<file path="config.mk">
export PLATFORM = ihp-sg13g2
export DESIGN_NAME = toggle_tx
export DESIGN_NICKNAME = d
export VERILOG_FILES = /design/src/rtl/toggle_tx.sv
export SDC_FILE = /design/constraint.sdc
export NUM_CORES = 1
export LEC_CHECK = 0
export BUFFER_PORTS_ARGS = -buffer_cell sg13g2_buf_2
export CORE_AREA = 25 25 88 91
export DETAILED_ROUTE_END_ITERATION = 12
export DIE_AREA = 0 0 113 116
export PLACE_DENSITY_LB_ADDON = 0.3
export SYNTH_ARGS = -nofsm -noshare
export SYNTH_HDL_FRONTEND = slang
export SYNTH_SLANG_ARGS = --single-unit
</file>
<file path="constraint.sdc">
create_clock -name ff_clk -period 1.9 [get_ports ff_clk]
set_input_delay 0.095 -clock ff_clk [delete_from_list [all_inputs] [get_ports ff_clk]]
set_output_delay 0.095 -clock ff_clk [all_outputs]
set_load 0.03 [all_outputs]
</file>
<file path="src/rtl/toggle_tx.sv">
// toggle_tx -- source end of a toggle-handshake event crossing.
//
// Turns single-cycle strobes on pin into level flips on req_tgl, waits for
// each flip to come back on ack_tgl (synchronized locally), and queues
// strobes that arrive mid-transfer in a saturating pending counter.
//
// Optional feature macro: TOGGLE_TX_TIMEOUT_EN (adds the timeout port and
// a WAIT-state cycle counter limited by TIMEOUT_CYC).
//
// Ports:
//   ff_clk    in   clock, rising edge
//   ff_rst    in   synchronous active-high reset
//   pin       in   event strobe, one event per high cycle
//   ack_tgl   in   acknowledge toggle, asynchronous to ff_clk
//   req_tgl   out  request toggle, registered
//   busy      out  high while a transfer awaits its acknowledge
//   pend_cnt  out  events accepted but not yet launched
//   ovf       out  sticky, an event was dropped on a full counter
//   timeout   out  sticky, acknowledge not seen within TIMEOUT_CYC (macro only)
module toggle_tx #(
  parameter int CNT_W       = 4,
  parameter int SYNC_STAGES = 2,   // must be >= 2
  parameter int TIMEOUT_CYC = 255
) (
  input  logic             ff_clk,
  input  logic             ff_rst,
  input  logic             pin,
  input  logic             ack_tgl,
  output logic             req_tgl,
  output logic             busy,
  output logic [CNT_W-1:0] pend_cnt,
  output logic             ovf
`ifdef TOGGLE_TX_TIMEOUT_EN
  ,
  output logic             timeout
`endif
);

  typedef enum logic {S_IDLE, S_WAIT} state_t;

  state_t                 r_state;
  logic [SYNC_STAGES-1:0] r_sync;
  logic                   r_req;
  logic                   r_busy;
  logic [CNT_W-1:0]       r_pend;
  logic                   r_ovf;

  logic w_ack_s;
  logic w_idle;
  logic w_launch;
  logic w_dec;
  logic w_inc;

  assign w_ack_s  = r_sync[SYNC_STAGES-1];
  assign w_idle   = (r_state == S_IDLE);
  // The counter is drained before pin is allowed to launch directly, so a
  // launch from a non-empty counter always consumes a counted event.
  assign w_dec    = w_idle && (r_pend != '0);
  assign w_launch = w_idle && ((r_pend != '0) || pin);
  // pin is counted unless it is the event going out directly this cycle.
  assign w_inc    = pin && !(w_idle && (r_pend == '0));

`ifdef TOGGLE_TX_TIMEOUT_EN
  localparam int TW = $clog2(TIMEOUT_CYC + 1) + 1;
  logic [TW-1:0] r_to_cnt;
  logic          r_timeout;
  assign timeout = r_timeout;
`endif

  always_ff @(posedge ff_clk) begin
    if (ff_rst) begin
      r_state <= S_IDLE;
      r_sync  <= '0;
      r_req   <= 1'b0;
      r_busy  <= 1'b0;
      r_pend  <= '0;
      r_ovf   <= 1'b0;
`ifdef TOGGLE_TX_TIMEOUT_EN
      r_to_cnt  <= '0;
      r_timeout <= 1'b0;
`endif
    end else begin
      r_sync <= {r_sync[SYNC_STAGES-2:0], ack_tgl};

      case (r_state)
        S_IDLE: begin
          // ack_s moving here is ignored; only a launch leaves IDLE.
          if (w_launch) begin
            r_req   <= ~r_req;
            r_busy  <= 1'b1;
            r_state <= S_WAIT;
`ifdef TOGGLE_TX_TIMEOUT_EN
            r_to_cnt <= '0;
`endif
          end
        end
        S_WAIT: begin
          if (w_ack_s == r_req) begin
            r_busy  <= 1'b0;
            r_state <= S_IDLE;
          end
`ifdef TOGGLE_TX_TIMEOUT_EN
          else begin
            // Flag only; the request stays asserted and we keep waiting.
            if (r_to_cnt != TW'(TIMEOUT_CYC)) r_to_cnt <= r_to_cnt + TW'(1);
            if (r_to_cnt == TW'(TIMEOUT_CYC - 1)) r_timeout <= 1'b1;
          end
`endif
        end
        default: r_state <= S_IDLE;
      endcase

      // Simultaneous increment and decrement cancel, so only the
      // pure-increment case can overflow.
      if (w_inc && !w_dec) begin
        if (&r_pend) r_ovf  <= 1'b1;
        else         r_pend <= r_pend + CNT_W'(1);
      end else if (w_dec && !w_inc) begin
        r_pend <= r_pend - CNT_W'(1);
      end
    end
  end

  assign req_tgl  = r_req;
  assign busy     = r_busy;
  assign pend_cnt = r_pend;
  assign ovf      = r_ovf;

endmodule
</file>
* After elaboration in Yosys (flattened, before gate mapping)
Cells that the tools add are included.
** Word-level totals
- Word-level logic and storage cells :: 41
- Input port bits :: 4
- Memories kept :: 0
- Bits in writable memories :: 0
- Bits in latches :: 0
- Register bits :: 10
- ROM bits :: 0
- Output and inout port bits :: 7
** Operators by class
- $mul :: 0
- Shift operators :: 0
- Reductions and logical operators :: 18
- Add/subtract/negate cells :: 2
- Mux-type cells :: 9
- Bitwise logic cells :: 2
- $lt $le $gt $ge :: 0
- Equality and inequality tests :: 4
- Div/mod/pow operators :: 0
** Operator list (count)
- 4-bit two-way mux :: 3
- 1-bit logical AND :: 6
- 2-bit AND reduction :: 3
- 5-bit AND reduction :: 1
- 4-bit by 1-bit adder with 4-bit output, second input constant :: 1
- 4-bit logical NOT :: 1
- 1-bit two-way mux :: 4
- 2-bit by 1-bit inequality test with 1-bit output, second input constant :: 2
- 1-bit case mux with 2 select lines :: 2
- 4-bit AND reduction :: 1
- 4-bit nonzero test :: 1
- 4-bit by 1-bit subtractor with 4-bit output, second input constant :: 1
- 1-bit logical NOT :: 3
- 2-bit inequality test, second input constant :: 1
- 1-bit inverter :: 2
- 2-bit nonzero test :: 1
- 1-bit equality test :: 1
- 1-bit logical OR :: 1

* Longest topological paths before layout
- Depth in word-level cells :: 8
- Gate-level depth with buffers :: 5
- Mapped depth without buffers :: 4

* Worst setup path after synthesis
Ideal clock, no wire load.
- Kind :: reg2reg
- Start :: register r_pend[0] (netlist: pend_cnt[0])
- End :: register r_pend[1] (netlist: pend_cnt[1])
- Setup slack :: 0.994 ns
- Clock period less this slack :: 0.906 ns
- Buffers on the path :: 1
- Setup time :: 0.117 ns
- Arrival :: 0.789 ns
- Stages on the path, launching flop included :: 6
- Cells stage by stage :: dfrbpq_1 > buf_8 > nor4_1 > o21ai_1 > o21ai_1 > a21o_1
** Between the ends
- Word-level cells in the longest chain between the ends :: 8
** Ends and longest elaborated chain
- start, declared :: RTL line 45 : logic [CNT_W-1:0] r_pend;
- start signal, assigned :: RTL line 117 : else r_pend <= r_pend + CNT_W'(1);
- start signal, assigned :: RTL line 119 : r_pend <= r_pend - CNT_W'(1);
- 4-bit logical NOT :: RTL line 61 : assign w_inc = pin && !(w_idle && (r_pend == '0));
- 1-bit logical AND :: RTL line 61
- 1-bit logical NOT :: RTL line 61
- 1-bit logical AND :: RTL line 61
- 1-bit logical NOT :: RTL line 118 : end else if (w_dec && !w_inc) begin
- 1-bit logical AND :: RTL line 118
- 2-bit nonzero test (no source line)
- 2-bit AND reduction (no source line)
Parallel ways exist; a longest one is shown, timed or not. The select of a mux whose other input is x is not followed.
A chain may end at the register's enable or synchronous reset.

* Worst setup path in the final report
- Start :: register r_state
- End :: register r_pend[1] (netlist: pend_cnt[1])
** Between the ends
- Word-level cells in the longest chain between the ends :: 8
** Ends and longest elaborated chain
- start, declared :: RTL line 41 : state_t r_state;
- start signal, assigned :: RTL line 72 : r_state <= S_IDLE;
- start signal, assigned :: RTL line 91 : r_state <= S_WAIT;
- start signal, assigned :: RTL line 100 : r_state <= S_IDLE;
- 1-bit inverter *
- 1-bit logical AND :: RTL line 61
- 1-bit logical NOT :: RTL line 61
- 1-bit logical AND :: RTL line 61
- 1-bit logical NOT :: RTL line 118
- 1-bit logical AND :: RTL line 118
- 2-bit nonzero test (no source line)
- 2-bit AND reduction (no source line)
Every way passes the cells marked *; elsewhere a longest branch is shown, timed or not.

==> metrics.md <==
| Metric | Value |
|---|---|
| Status | `completed` |
| Post-Place Setup Slack | `0.965 ns` |
| CTS Root Cell | `buf_2` |
| CP Class | `reg -> reg` |
| Largest net degree at the start of global routing | `9` |
| Ports | `11` |
| Xor and xnor area share after synthesis | `0.0258` |
| Simple-gate share of the synthesized area | `0.271` |
| Crit path DAT | `1.03 ns` |
| Crit path launch | `r_state` |
| Min-Delay Path Class | `in -> reg` |
| RR Startpoint | `r_state` |
| Largest family of logic cells by synthesized area | `simple AND/OR/NAND/NOR gates` |
| Crit-path max cell delay | `0.22 ns` |
| Compound-cell area share of the yosys netlist | `0.135` |
| Reg2reg setup slack | `0.92 ns` |
| Vias/cell | `5.96` |
| Fmax | `1.02 GHz` |
| Tightest Pin Transition | `0.161 ns` |
| Number of hold buffers added after cts | `0` |
| Most common cell after layout, fill and taps aside | `buf_2` |
| Total CTS buffers | `3` |
| Most frequent cells in the layout | `13 x buf_2, 10 x dfrbpq_1, 10 x tiehi` |
| Clk Latency, worst-skew pair | `0.16 ns` |
| Routed wire per std cell | `21.4 um` |
| Clock Pin Slew Worst Setup and Hold Paths | `0.06 ns` |
| Antenna violations before repair | `0` |
| Syn Inst Count | `67` |
| Cell area power density | `379 nW/um^2` |
| Chip height | `116 um` |
| Metal4 Wirelength | `28 um` |
| Port Buf Inserts | `10` |
| Placed cell count | `88` |
| Tapcells | `0` |
| Cell leakage power | `174 nW` |
| Starting DRT DRC Count | `38` |
| Detailed Place HPWL | `1530 um` |
| Post-route Metal2 wirelength | `1030 um` |
| FILL cells | `288` |
| Placed Area | `1220 sq um` |
| Synthesis Warnings | `1` |
| Final setup fails | `0` |
| Final hold vios | `0` |
| Drt pass-1 iters | `4` |
| Total die area | `13100 sq um` |
| HP Start | `ack_tgl` |
| Net Sw Frac | `0.216` |
| Fin crit period | `0.981 ns` |
| Max Slew Vio Count | `0` |
| Remaining Overflow, GRT | `0` |
| Fraction of the yosys area taken by sequential cells | `0.435` |
| Crit path required time | `1.95 ns` |
| Core area | `4010 sq um` |
| Max_cap viols | `0` |
| Via total after detailed routing | `542` |
| Post-CTS Setup Inserts | `0` |
| Reg power frac | `0.662` |
| CP Capture Type | `flip-flop` |
| Clock power share | `0.161` |
| Die span in x | `113 um` |
| Yosys cell types | `28` |
| First-pass GRT wire length | `3120 um` |
| Synthesis-to-finish area growth | `10.6%` |
| Sw Pwr | `0.102 mW` |
| Total power | `0.472 mW` |
| Final cell area excluding filler cells | `1240 sq um` |
| Metal3 wire len | `888 um` |
| CTS resizes | `0` |
| Synth Area per Inst | `16.8 sq um` |
| Routed WL | `1950 um` |
| Fin Hold WS | `0.0819 ns` |
| Critical-path cell list | `buf_1, and3_1, a21oi_1, o21ai_1, a21o_1` |
| Crit Path Max Fanout | `8` |
| Worst setup SP type | `flip-flop` |
| Global Route Usage Sum | `0.0226` |
| Final Cycle Share | `0.516` |
| Final Util | `0.310` |
| Drt drc | `0` |
| Top Metal Used | `Metal5` |
| Gpl congestion | `0.473` |
| Pins over their fanout limit | `0` |
| H-tree Lvls | `1` |
| Share of cells above drive strength 1 | `0.176` |
| Int Pwr | `0.370 mW` |
| Setup ws final | `0.919 ns` |
| Initial Utilization | `0.281` |
| Final Skew | `0.00421 ns` |
| CTS max path bufs | `2` |
| Core Rows | `17` |
| Setup TNS Final | `0 ns` |
| # clock sinks | `10` |
| Gate power share | `0.177` |
| CTS tree | `built` |
| Post-synthesis register bit count | `10` |
| Unrepaired setup endpoints after global routing | `no` |
| Number of antenna repair diodes | `0` |
| ANT nets after route | `0` |
| Slew headroom | `0.936` |
| CP max stage cell | `dfrbpq_1` |
| Vias in the first global route | `515` |
| Fin nets | `97` |
| Maximum vdd ir drop | `1.90 mV` |
| Mapped cell area | `1120 sq um` |
| Mux share of post-synthesis cell area | `0` |
| Post-route insts no fill | `91` |
final timing paths:
path,end,cells past startpoint
setup / recovery,pend_cnt[1],5
hold reg to reg,r_sync[1],1
setup reg to reg,pend_cnt[1],5
hold / removal,r_sync[0],2
power by group through the flow:
stage	sequential, mW	clock [mW]	combinational, mW
final	0.313	0.0761	0.0834
after global routing	0.313	0.0900	0.0927
after CTS	0.313	0.0803	0.0843
after detailed placement	0.318	0	0.0839
after global placement	0.318	0	0.0832
after floorplan	0.328	0	0.0617
synthesized netlist by cell type:
cell      number  area [sq um]
dfrbpq_1      10           490
o21ai_1        6          54.4
a21oi_1        5          45.4
inv_1          5          27.2
and3_1         4          50.8
nor2_1         4          29.0
nor4_1         4          43.5
nand2_1        3          21.8
nor2b_1        3          27.2
buf_8          2          47.2
nand4_1        2          21.8
nor3_1         2          18.1
xnor2_1        2          29.0
a21o_1         1          12.7
a21oi_2        1          14.5
a221oi_1       1          14.5
a22oi_1        1          10.8
and2_1         1          9.07
buf_1          1          7.26
buf_16         1          45.4
buf_4          1          14.5
nand2b_1       1          9.07
nand3_1        1          9.07
nand3b_1       1          12.7
nor3_2         1          16.3
nor4_2         1          21.8
or4_1          1          14.5
tiehi          1          7.26
layer usage:
metal	track usage	vias up
Metal1	-	283
Metal2	0.0598	243
Metal3	0.0333	14
Metal4	0	2
Metal5	0	-
worst max-delay path: cells and delay by family (launching register included):
kind | cells | cell delay (ns)
AOI/OAI and AO/OA | 3 | 0.28
DFF | 1 | 0.22
and+or+nand+nor | 1 | 0.19
buffers and inverters | 1 | 0.17
flip-flops by register name, indices dropped and copies added (netlist names):
signal    flops
pend_cnt      4
r_sync        2
busy          1
ovf           1
r_state       1
req_tgl       1
cell type report:
cell class,instances,area [sq um],share of cell area
Clock buffer,3,27.2,0.0219
Inverter,5,27.2,0.0219
Multi-Input combinational cell,46,486,0.391
Sequential cell,10,490,0.394
Tie cell,10,72.6,0.0583
Timing Repair Buffer,17,142,0.114
logic make-up after synthesis:
family                    Yosys count
xor gates and xnor gates            2
and+or+nand+nor                    29
DFF                                10
buffers and inverters              10
AOI/OAI and AO/OA                  15
other                               1
Note: power is estimated with default switching activity, not from simulation.
